File: src/rtl/factorial_pkg.sv
// factorial_pkg: shared types and constants for the factorial core requester.
//   - fact_req_state_e : requester FSM state encoding
//   - *_DEF            : default parameter values for factorial_requester
//   - FACT_TABLE       : reference results 0!..7! used by the optional result checker
package factorial_pkg;

  localparam int unsigned IN_DATA_WD_DEF     = 3;
  localparam int unsigned OUT_DATA_WD_DEF    = 16;
  localparam int unsigned FIFO_DEPTH_DEF     = 4;
  localparam int unsigned TIMEOUT_CYCLES_DEF = 64;

  localparam int unsigned FACT_TABLE_WD      = 16;
  localparam int unsigned FACT_TABLE_ENTRIES = 8;

  typedef enum logic [1:0] {
    ST_IDLE  = 2'd0,
    ST_ISSUE = 2'd1,
    ST_WAIT  = 2'd2,
    ST_RESP  = 2'd3
  } fact_req_state_e;

  // n! for n = 0..7; 7! = 5040 needs 13 bits, stored at 16.
  localparam logic [FACT_TABLE_WD-1:0] FACT_TABLE [FACT_TABLE_ENTRIES] = '{
    16'd1, 16'd1, 16'd2, 16'd6, 16'd24, 16'd120, 16'd720, 16'd5040
  };

endpackage : factorial_pkg

File: src/rtl/fact_req_fifo.sv
// fact_req_fifo: synchronous FIFO with count-based full/empty flags.
// Ports:
//   clk, rst_n        : clock, asynchronous active-low reset (empties the FIFO)
//   push, push_data   : write request and data (ignored when full)
//   pop               : read request (ignored when empty)
//   head_data         : entry at the read pointer (valid when !empty)
//   full, empty       : decoded from the registered occupancy count
// DEPTH must be a power of two so the pointers wrap naturally.
module fact_req_fifo #(
  parameter int unsigned WIDTH = 3,
  parameter int unsigned DEPTH = 4
) (
  input  logic             clk,
  input  logic             rst_n,
  input  logic             push,
  input  logic [WIDTH-1:0] push_data,
  input  logic             pop,
  output logic [WIDTH-1:0] head_data,
  output logic             full,
  output logic             empty
);

  localparam int unsigned AW = (DEPTH > 1) ? $clog2(DEPTH) : 1;
  localparam int unsigned CW = AW + 1;

  logic [WIDTH-1:0] mem [DEPTH];
  logic [AW-1:0]    wr_ptr;
  logic [AW-1:0]    rd_ptr;
  logic [CW-1:0]    count;
  logic             do_push;
  logic             do_pop;

  assign full      = (count == CW'(DEPTH));
  assign empty     = (count == '0);
  assign do_push   = push && !full;
  assign do_pop    = pop && !empty;
  assign head_data = mem[rd_ptr];

  // Pointers and occupancy; simultaneous push and pop leave count unchanged.
  always_ff @(posedge clk or negedge rst_n) begin
    if (!rst_n) begin
      wr_ptr <= '0;
      rd_ptr <= '0;
      count  <= '0;
    end else begin
      if (do_push) begin
        wr_ptr <= wr_ptr + AW'(1);
      end
      if (do_pop) begin
        rd_ptr <= rd_ptr + AW'(1);
      end
      if (do_push && !do_pop) begin
        count <= count + CW'(1);
      end else if (do_pop && !do_push) begin
        count <= count - CW'(1);
      end
    end
  end

  // Storage needs no reset: an entry is only read after it has been written.
  always_ff @(posedge clk) begin
    if (do_push) begin
      mem[wr_ptr] <= push_data;
    end
  end

endmodule : fact_req_fifo

File: src/rtl/factorial_requester.sv
// factorial_requester: queues operands from a command port and issues them one
// at a time to the factorial core, returning each result (or a timeout) tagged
// with its operand on a valid/ready response port.
// Ports:
//   clk, resetn                   : clock, asynchronous active-low reset
//   cmd_valid/cmd_ready/cmd_data  : upstream operand port (cmd_ready = FIFO not full)
//   fact_in_data/fact_in_valid    : request to the core (one-cycle pulse)
//   fact_out_data/fact_out_valid  : result from the core (one-cycle pulse)
//   fact_out_busy                 : core busy; blocks new requests
//   rsp_valid/rsp_ready           : response handshake
//   rsp_data/rsp_operand          : result (0 on timeout) and its operand
//   rsp_timeout                   : response is a timeout
//   rsp_mismatch                  : result differs from n! (only with FACT_REQ_CHECK_EN)
//   err_spurious                  : sticky, result pulse seen outside WAIT
// Build option: define FACT_REQ_CHECK_EN to add the rsp_mismatch result checker.
module factorial_requester
  import factorial_pkg::*;
#(
  parameter int unsigned IN_DATA_WD     = IN_DATA_WD_DEF,
  parameter int unsigned OUT_DATA_WD    = OUT_DATA_WD_DEF,
  parameter int unsigned FIFO_DEPTH     = FIFO_DEPTH_DEF,
  parameter int unsigned TIMEOUT_CYCLES = TIMEOUT_CYCLES_DEF
) (
  input  logic                   clk,
  input  logic                   resetn,
  input  logic                   cmd_valid,
  output logic                   cmd_ready,
  input  logic [IN_DATA_WD-1:0]  cmd_data,
  output logic [IN_DATA_WD-1:0]  fact_in_data,
  output logic                   fact_in_valid,
  input  logic [OUT_DATA_WD-1:0] fact_out_data,
  input  logic                   fact_out_valid,
  input  logic                   fact_out_busy,
  output logic                   rsp_valid,
  input  logic                   rsp_ready,
  output logic [OUT_DATA_WD-1:0] rsp_data,
  output logic [IN_DATA_WD-1:0]  rsp_operand,
  output logic                   rsp_timeout,
`ifdef FACT_REQ_CHECK_EN
  output logic                   rsp_mismatch,
`endif
  output logic                   err_spurious
);

  localparam int unsigned TMO_WD = $clog2(TIMEOUT_CYCLES + 1);

`ifdef FACT_REQ_CHECK_EN
  // The reference table only covers 3-bit operands with results up to 13 bits.
  if (IN_DATA_WD != 3 || OUT_DATA_WD < 13) begin : g_check_cfg_bad
    $error("factorial_requester: checker needs IN_DATA_WD==3 and OUT_DATA_WD>=13");
  end
`endif

  fact_req_state_e        state_q;
  fact_req_state_e        state_d;

  logic                   fifo_push;
  logic                   fifo_pop;
  logic [IN_DATA_WD-1:0]  fifo_head;
  logic                   fifo_full;
  logic                   fifo_empty;

  logic [TMO_WD-1:0]      tmo_cnt_q;
  logic [TMO_WD-1:0]      tmo_cnt_d;
  logic                   tmo_hit_c;

  logic                   fact_in_valid_d;
  logic [IN_DATA_WD-1:0]  fact_in_data_d;
  logic                   rsp_valid_d;
  logic [OUT_DATA_WD-1:0] rsp_data_d;
  logic [IN_DATA_WD-1:0]  rsp_operand_d;
  logic                   rsp_timeout_d;
  logic                   err_spurious_d;

`ifdef FACT_REQ_CHECK_EN
  logic                   rsp_mismatch_d;
  logic                   result_mismatch_c;

  // fact_in_data holds the operand of the in-flight request during WAIT.
  assign result_mismatch_c = (fact_out_data != OUT_DATA_WD'(FACT_TABLE[fact_in_data]));
`endif

  // cmd_ready is the only combinational output; a same-cycle pop does not relax it.
  assign cmd_ready = !fifo_full;
  assign fifo_push = cmd_valid && cmd_ready;

  fact_req_fifo #(
    .WIDTH (IN_DATA_WD),
    .DEPTH (FIFO_DEPTH)
  ) u_fifo (
    .clk       (clk),
    .rst_n     (resetn),
    .push      (fifo_push),
    .push_data (cmd_data),
    .pop       (fifo_pop),
    .head_data (fifo_head),
    .full      (fifo_full),
    .empty     (fifo_empty)
  );

  // Counter holds the number of completed WAIT cycles; the limit is reached
  // in the WAIT cycle that makes it TIMEOUT_CYCLES.
  assign tmo_hit_c = (tmo_cnt_q == TMO_WD'(TIMEOUT_CYCLES - 1));

  // State register.
  always_ff @(posedge clk or negedge resetn) begin
    if (!resetn) begin
      state_q <= ST_IDLE;
    end else begin
      state_q <= state_d;
    end
  end

  // Next-state decode.
  always_comb begin
    state_d = state_q;
    case (state_q)
      ST_IDLE: begin
        if (!fifo_empty && !fact_out_busy) begin
          state_d = ST_ISSUE;
        end
      end
      ST_ISSUE: begin
        state_d = ST_WAIT;
      end
      ST_WAIT: begin
        if (fact_out_valid || tmo_hit_c) begin
          state_d = ST_RESP;
        end
      end
      ST_RESP: begin
        if (rsp_ready) begin
          state_d = ST_IDLE;
        end
      end
      default: begin
        state_d = ST_IDLE;
      end
    endcase
  end

  // Output decode: next values of the registered outputs, FIFO pop and counter.
  always_comb begin
    fact_in_valid_d = 1'b0;
    fact_in_data_d  = fact_in_data;
    rsp_valid_d     = (state_d == ST_RESP);
    rsp_data_d      = rsp_data;
    rsp_operand_d   = rsp_operand;
    rsp_timeout_d   = rsp_timeout;
    err_spurious_d  = err_spurious || (fact_out_valid && (state_q != ST_WAIT));
    tmo_cnt_d       = tmo_cnt_q;
    fifo_pop        = 1'b0;
`ifdef FACT_REQ_CHECK_EN
    rsp_mismatch_d  = rsp_mismatch;
`endif
    case (state_q)
      ST_IDLE: begin
        // Request goes out in the ISSUE cycle; head doubles as operand register.
        if (state_d == ST_ISSUE) begin
          fact_in_valid_d = 1'b1;
          fact_in_data_d  = fifo_head;
        end
      end
      ST_ISSUE: begin
        fifo_pop  = 1'b1;
        tmo_cnt_d = '0;
      end
      ST_WAIT: begin
        tmo_cnt_d = tmo_cnt_q + TMO_WD'(1);
        // A result arriving on the timeout cycle takes priority.
        if (fact_out_valid) begin
          rsp_data_d     = fact_out_data;
          rsp_operand_d  = fact_in_data;
          rsp_timeout_d  = 1'b0;
`ifdef FACT_REQ_CHECK_EN
          rsp_mismatch_d = result_mismatch_c;
`endif
        end else if (tmo_hit_c) begin
          rsp_data_d     = '0;
          rsp_operand_d  = fact_in_data;
          rsp_timeout_d  = 1'b1;
`ifdef FACT_REQ_CHECK_EN
          rsp_mismatch_d = 1'b0;
`endif
        end
      end
      default: begin
      end
    endcase
  end

  // Output and counter registers.
  always_ff @(posedge clk or negedge resetn) begin
    if (!resetn) begin
      fact_in_valid <= 1'b0;
      fact_in_data  <= '0;
      rsp_valid     <= 1'b0;
      rsp_data      <= '0;
      rsp_operand   <= '0;
      rsp_timeout   <= 1'b0;
      err_spurious  <= 1'b0;
      tmo_cnt_q     <= '0;
`ifdef FACT_REQ_CHECK_EN
      rsp_mismatch  <= 1'b0;
`endif
    end else begin
      fact_in_valid <= fact_in_valid_d;
      fact_in_data  <= fact_in_data_d;
      rsp_valid     <= rsp_valid_d;
      rsp_data      <= rsp_data_d;
      rsp_operand   <= rsp_operand_d;
      rsp_timeout   <= rsp_timeout_d;
      err_spurious  <= err_spurious_d;
      tmo_cnt_q     <= tmo_cnt_d;
`ifdef FACT_REQ_CHECK_EN
      rsp_mismatch  <= rsp_mismatch_d;
`endif
    end
  end

endmodule : factorial_requester

File: config.mk
export PLATFORM = ihp-sg13g2
export DESIGN_NAME = factorial_requester
export DESIGN_NICKNAME = d
export VERILOG_FILES = /design/src/rtl/factorial_pkg.sv /design/src/rtl/fact_req_fifo.sv /design/src/rtl/factorial_requester.sv
export SDC_FILE = /design/constraint.sdc
export NUM_CORES = 1
export LEC_CHECK = 0
export ABC_AREA = 1
export BUFFER_PORTS_ARGS = -buffer_cell sg13g2_buf_1
export CORE_MARGIN = 24
export CORE_UTILIZATION = 35
export DETAILED_ROUTE_END_ITERATION = 7
export GPL_TIMING_DRIVEN = 0
export PLACE_DENSITY = 0.55
export SLEW_MARGIN = 10
export SYNTH_ARGS = -nofsm -noshare
export SYNTH_HDL_FRONTEND = slang
export SYNTH_SLANG_ARGS = --single-unit
File: constraint.sdc
create_clock -name clk -period 1 [get_ports clk]
set_input_delay 0.2 -clock clk [delete_from_list [all_inputs] [get_ports clk]]
set_output_delay 0.2 -clock clk [all_outputs]
set_load 0.03 [all_outputs]
# [Word level (Yosys, flattened, before mapping)]
# Memory sizes are Yosys's and may differ from the RTL's. A register that Yosys moved wholly into a read port is not among the register bits.
# Index checks and enable logic that the tools add are counted.
[classes] add_sub_neg=5 n_eq_ne=8 muxes=18 reduce_logical=22
[op_table] cell="$mux 16" count=2
[op_table] cell="$pmux 7 s2" count=1
[op_table] cell="$mux 3" count=4
[op_table] cell="$pmux 2 s4" count=1
[op_table] cell="$add 7x1->7 const B" count=1
[op_table] cell="$eq 7x6->1 const B" count=1
[op_table] cell="$logic_and 1x1->1" count=7
[op_table] cell="$mux 1" count=7
[op_table] cell="$eq 2x2->1 const B" count=3
[op_table] cell="$logic_not 1->1" count=6
[op_table] cell="$mux 2" count=3
[op_table] cell="$reduce_bool 2->1" count=3
[op_table] cell="$add 2x1->2 const B" count=2
[op_table] cell="$eq 2x1->1 const B" count=2
[op_table] cell="$reduce_and 2->1" count=2
[op_table] cell="$add 3x1->3 const B" count=1
[op_table] cell="$eq 3x3->1 const B" count=1
[op_table] cell="$logic_not 3->1" count=1
[op_table] cell="$sub 3x1->3 const B" count=1
[op_table] cell="$logic_not 2->1" count=1
[op_table] cell="$logic_or 1x1->1" count=2
[op_table] cell="$ne 2x2->1 const B" count=1
[totals] register_bits=39 word_cells=65 out_inout_bits=27 n_memories=1 ramBits=12
[mem_list] memory="u_fifo.mem" words=4 word_bits=3 rd=1 rd_ports_with_merged_regs=1 wr=1 line="fact_req_fifo.sv:26" rtl="logic [WIDTH-1:0] mem [DEPTH];"

# [Depth between registers and ports, before layout]
[logic_depth] depth_word=8 depth_mapped=8 mapped_depth_nobuf=7

# [Cells and area by module]
# Synthesis repeated with hierarchy kept, for this count alone.
[hier_totals] hier_cells=249 hier_area_um2=4399.8
[by_module_without_submodules] module="factorial_requester" seq_area_each_um2=1714.6 area_per_inst_um2=2734.3 instances=1 cells_each=146
[by_module_without_submodules] module="fact_req_fifo" seq_area_each_um2=930.8 area_per_inst_um2=1665.5 instances=1 cells_each=103

# [Least setup slack after synthesis]
# OpenSTA, ideal clock, no wires.
[synth_timing] kind="flip-flop to flip-flop" startpoint="reg u_fifo.count[0]" endpoint="mem u_fifo.mem[1][0]" path_stages_with_launch=7 required_time_ns=0.869 path_buffers=0 period_less_slack_ns=0.992 arrival_ns=0.860 setup_slack_ns=0.008 path_cell_list="dfrbpq_1 -> nor2_2 -> nand2_1 -> nand2_2 -> nor2_1 -> nand2_1 -> o21ai_1"
[synth_via] elab_chain_cells=6
[synth_rtl] item="start: declaration" line="fact_req_fifo.sv:29" rtl="logic [CW-1:0] count;"
[synth_rtl] item="start signal: assignment" line="fact_req_fifo.sv:53" rtl="count <= count + CW'(1);"
[synth_rtl] item="start signal: assignment" line="fact_req_fifo.sv:55" rtl="count <= count - CW'(1);"
[synth_rtl] item="$eq 3x3->1 *" line="fact_req_fifo.sv:33" rtl="assign full = (count == CW'(DEPTH));"
[synth_rtl] item="$logic_not 1->1 *" line="factorial_requester.sv:84" rtl="assign cmd_ready = !fifo_full;"
[synth_rtl] item="named net cmd_ready" line="factorial_requester.sv:27" rtl="output logic cmd_ready,"
[synth_rtl] item="$logic_and 1x1->1" line="factorial_requester.sv:85" rtl="assign fifo_push = cmd_valid && cmd_ready;"
[synth_rtl] item="$logic_and 1x1->1 *" line="fact_req_fifo.sv:35" rtl="assign do_push = push && !full;"
[synth_rtl] item="$mux 1 *" line="fact_req_fifo.sv:62" rtl="if (do_push) begin"
[synth_rtl] item="$mux 1 (implied by the code) *" line="fact_req_fifo.sv:63" rtl="mem[wr_ptr] <= push_data;"
[synth_rtl] item="end: declaration" line="fact_req_fifo.sv:26"
# Mark *: on every way through the listed nets, which the timed path passes. The rest lies on a longest branch.

# [Worst setup path in the final report]
[layout_timing] startpoint="reg state_q[0]" endpoint="reg rsp_data[15]"
[layout_via] elab_chain_cells=2
[layout_rtl] item="start: declaration" line="factorial_requester.sv:54" rtl="fact_req_state_e state_q;"
[layout_rtl] item="start signal: assignment" line="factorial_requester.sv:110" rtl="state_q <= state_d;"
[layout_rtl] item="$eq 2x2->1" line="factorial_requester.sv:156" rtl="case (state_q)"
[layout_rtl] item="$reduce_and 2->1 (no source line)"
[layout_rtl] item="end signal: assignment" line="factorial_requester.sv:210" rtl="rsp_data <= rsp_data_d;"
[layout_rtl] item="end: declaration" line="factorial_requester.sv:36" rtl="output logic [OUT_DATA_WD-1:0] rsp_data,"
# Every way passes these cells.
# A chain may end at the register's enable or synchronous reset.

==> flow_metrics.py <==
metrics = {
    "placed_design": {
        "place.detailed.hpwl_mm": 6.31,
        "placed_area_sq_um": 4900,
        "io_buffers": 51,
        "routabilityCongestion": 0.527,
    },
    "layout": {
        "layout.nets": 386,
        "finalInstanceArea_sq_um": 5470,
        "diodes": 0,
        "fillers": 705,
        "syn2layout_area_growth_pct": 26.0,
        "drive_above_1_share_pct": 15.5,
    },
    "timing": {
        "tightest_slew_ns": 0.249,
        "drv_slew": 0,
        "timing.fmax_mhz": 975,
        "drv_fanout": 0,
        "worst_slack_ns": -0.0256,
        "rsz0062_at_grt": "yes",
        "setup_tns_ns": -0.215,
        "setup_viol": 14,
        "worst_hold_slack_ns": 0.112,
        "timing.slew.headroom_pct": 90.1,
        "fin_worst_skew_ns": 0.00264,
        "hold_viol": 0,
        "period_needed_ns": 1.03,
        "fin_crit_sh_pct": 103,
    },
    "min_path": {
        "hp-start": "rsp_ready",
        "hold_class": "input pin to register",
        "holdPathStages": 2,
        "hold-path-endpoint": "state_q[1]$_DFF_PN0_",
    },
    "setup_path": {
        "reg2reg_depth": 9,
        "timing.rr.end": "rsp_data[15]$_DFFE_PN0P_",
        "crit_chain": "inv_4 -> nand2_2 -> nor3_2 -> nand4_1 -> buf_4 -> buf_8 -> buf_16 -> nand3_1 -> nand2_1",
        "cp_max_fo": 8,
        "path_buf_inv": 4,
        "critPathTopFamily": "simple AND/OR/NAND/NOR gates",
        "cp.arrival_ns": 1.16,
        "r2r-start": "state_q[0]$_DFF_PN0_",
        "critPathLaunchType": "register",
        "cp.required_ns": 1.13,
        "slowest_delay_ns": 0.20,
        "worstSetupEndpointType": "register",
        "path_class": "register to register",
        "rrSetupSlack_ns": -0.03,
        "critical-path-slowest-cell": "dfrbpq_2",
    },
    "die": {
        "rows": 28,
        "ioPinCount": 52,
        "start_util_pct": 36.8,
        "coreArea_sq_um": 11800,
        "dieArea_sq_um": 25400,
        "tap-cell-count": 0,
        "die_h_um": 159,
        "die_x_um": 159,
    },
    "power": {
        "p_int_mw": 5.43,
        "ir_drop_mv": 14.4,
        "swShare_pct": 29.2,
        "p_leak_nw": 425,
        "p_seq_share_pct": 59.0,
        "powerDensity_nw_per_um2": 1400,
        "pwr-share-clk_pct": 10.7,
        "power_mw": 7.67,
        "combPwrFrac_pct": 30.3,
        "switchingPower_mw": 2.24,
    },
    "clocking": {
        "insertion_delay_ns": 0.24,
        "clk_pin_slew_ns": 0.05,
        "clock_sinks": 54,
        "htree_levels": 3,
        "cts_tree": "done",
        "hold_buffers": 0,
        "clock-root-buffer": "buf_4",
        "cts_buffer_depth": 2,
        "numCtsBuffers": 9,
    },
    "drt": {
        "via_per_inst": 5.44,
        "wl_per_cell_um": 23.2,
        "wl_mm": 8.37,
        "metal4_length_um": 18,
        "first_pass_iters": 4,
        "vias": 1964,
        "dr.first_iter.drc_count": 77,
        "ant_nets": 0,
        "wl_metal3_mm": 3.76,
        "drt-metal2-wl_mm": 4.59,
        "drc": 0,
    },
    "synthesis": {
        "synth-seq-cells": 54,
        "syn_inst": 247,
        "synthFlopType": "dfrbpq_1",
        "ys_seq_area_share_pct": 60.9,
        "yosys-top-cells-area": "dfrbpq_1 (61%), nand2_1 (11%), o21ai_1 (6.3%)",
        "synth_top_cell_area_share_pct": 60.9,
        "ys_types": 26,
        "yosys.area.top_type": "dfrbpq_1",
        "ys_warn_count": 1,
        "avgSynthCellArea_sq_um": 17.6,
        "netlist_area_sq_um": 4340,
    },
    "outcome": {
        "outcome": "finished, violations left",
        "violations": "setup timing",
    },
    "global_route": {
        "grt_max_degree": 9,
        "grt_pass1_wl_mm": 13.4,
        "overflow": 0,
        "grt_pass1_vias": 2085,
        "gr-usage-all-layers_pct": 4.71,
        "antenna_found_initial": 0,
    },
    "run": {
        "cap_violations": 0,
    },
}
[state kept, by name, indices dropped and copies added, names as in the netlist]
name           count
rsp_operand        3
err_spurious       1
fact_in_valid      1
u_fifo.wr_ptr      2
u_fifo.rd_ptr      2
u_fifo.mem        12
rsp_timeout        1
tmo_cnt_q          7
state_q            2
fact_in_data       3
rsp_data          16
u_fifo.count       3
rsp_valid          1
[routing by layer]
layer   track usage [%]  share of wire [%]  vias to the layer above
Metal5                0                  0                        -
Metal4                0               0.22                        0
Metal3             7.60                 45                        4
Metal2             11.7                 55                      894
Metal1                -                  -                     1066
[area by class of cell]
| class | count | area [sq um] | area share [%] |
|---|---|---|---|
| inverters | 23 | 132 | 2.42 |
| repair buffers | 93 | 864 | 15.8 |
| plain buffers | 6 | 123 | 2.25 |
| clock buffers | 9 | 131 | 2.39 |
| tie cells | 12 | 87.1 | 1.59 |
| clock inverters | 2 | 10.9 | 0.199 |
| flip-flops and latches | 54 | 2650 | 48.5 |
| multi-input cells | 162 | 1470 | 26.9 |
[cell usage in the layout (no fill, tap or decap), types with 11 or more instances in the layout]
| cell | synthesis | routed |
|---|---|---|
| buf_1 | 1 | 76 |
| buf_4 | 2 | 16 |
| dfrbpq_1 | 54 | 50 |
| inv_1 | 22 | 23 |
| nand2_1 | 67 | 59 |
| nand2_2 | 3 | 11 |
| nand3_1 | 23 | 23 |
| o21ai_1 | 30 | 30 |
| tiehi | 1 | 12 |
[metrics by stage]
step / setup WS [ns] / std cells / utilization [%]
floorplan: 0.00830 / 258 / -
global placement: -0.510 / 309 / 40.7
detailed placement: -0.339 / 324 / 41.6
CTS: -0.0383 / 352 / 45.3
global route: -0.129 / 361 / 46.4
finish: -0.0256 / 361 / 46.4
[kinds of logic (layout without fill, tap and decap cells)]
group | count (synthesis) | in the layout | synth area share (%)
compound gates | 41 | 41 | 8.69
buf+inv | 30 | 133 | 6.02
xor+xnor | 6 | 6 | 2.01
mux | 3 | 3 | 1.25
simple gates | 112 | 112 | 20.9
flops | 54 | 54 | 60.9
other cells | 1 | 12 | 0.167
[worst max path at each step]
stage | cells after the start | start | end
after floorplan | 6 | u_fifo.count[0]$_DFFE_PN0P_ | u_fifo.mem[1][0]$_DFFE_PP_
after global placement | 1 | resetn | u_fifo.count[1]$_DFFE_PN0P_
after detailed placement | 9 | state_q[0]$_DFF_PN0_ | rsp_data[15]$_DFFE_PN0P_
after CTS | 9 | state_q[0]$_DFF_PN0_ | rsp_data[15]$_DFFE_PN0P_
after global routing | 9 | state_q[0]$_DFF_PN0_ | rsp_data[15]$_DFFE_PN0P_
final | 9 | state_q[0]$_DFF_PN0_ | rsp_data[15]$_DFFE_PN0P_
[repair_timing]
action,in CTS,in global routing
setup buffers,17,11
gates cloned,0,0
setup endpoints to repair,38,44
gates resized for setup,26,18
pin swaps,4,5
[synth_stat cells (2+ instances only)]
cell / number
a21oi_1: 9
buf_4: 2
buf_8: 4
dfrbpq_1: 54
inv_1: 22
mux2_1: 3
nand2_1: 67
nand2_2: 3
nand2b_1: 2
nand3_1: 23
nand3b_1: 2
nand4_1: 2
nor2_1: 7
nor2_2: 2
o21ai_1: 30
xnor2_1: 5
[worst register-to-register path, delay by kind of cell, from the launching register on]
family                 cells  stage delay (ns)
and+or+nand+nor            5             0.41
buffers and inverters      4             0.32
DFF                        1             0.20
[power groups by stage]
| stage | combinational [mW] | clock [mW] | sequential, mW |
|---|---|---|---|
| after floorplan | 1.10 | 0 | 4.88 |
| after global placement | 2.04 | 0 | 4.53 |
| after detailed placement | 2.08 | 0 | 4.56 |
| after CTS | 2.27 | 0.837 | 4.51 |
| after global routing | 2.62 | 0.914 | 4.59 |
| final | 2.32 | 0.820 | 4.52 |
Power figures use the tool's default switching activity.
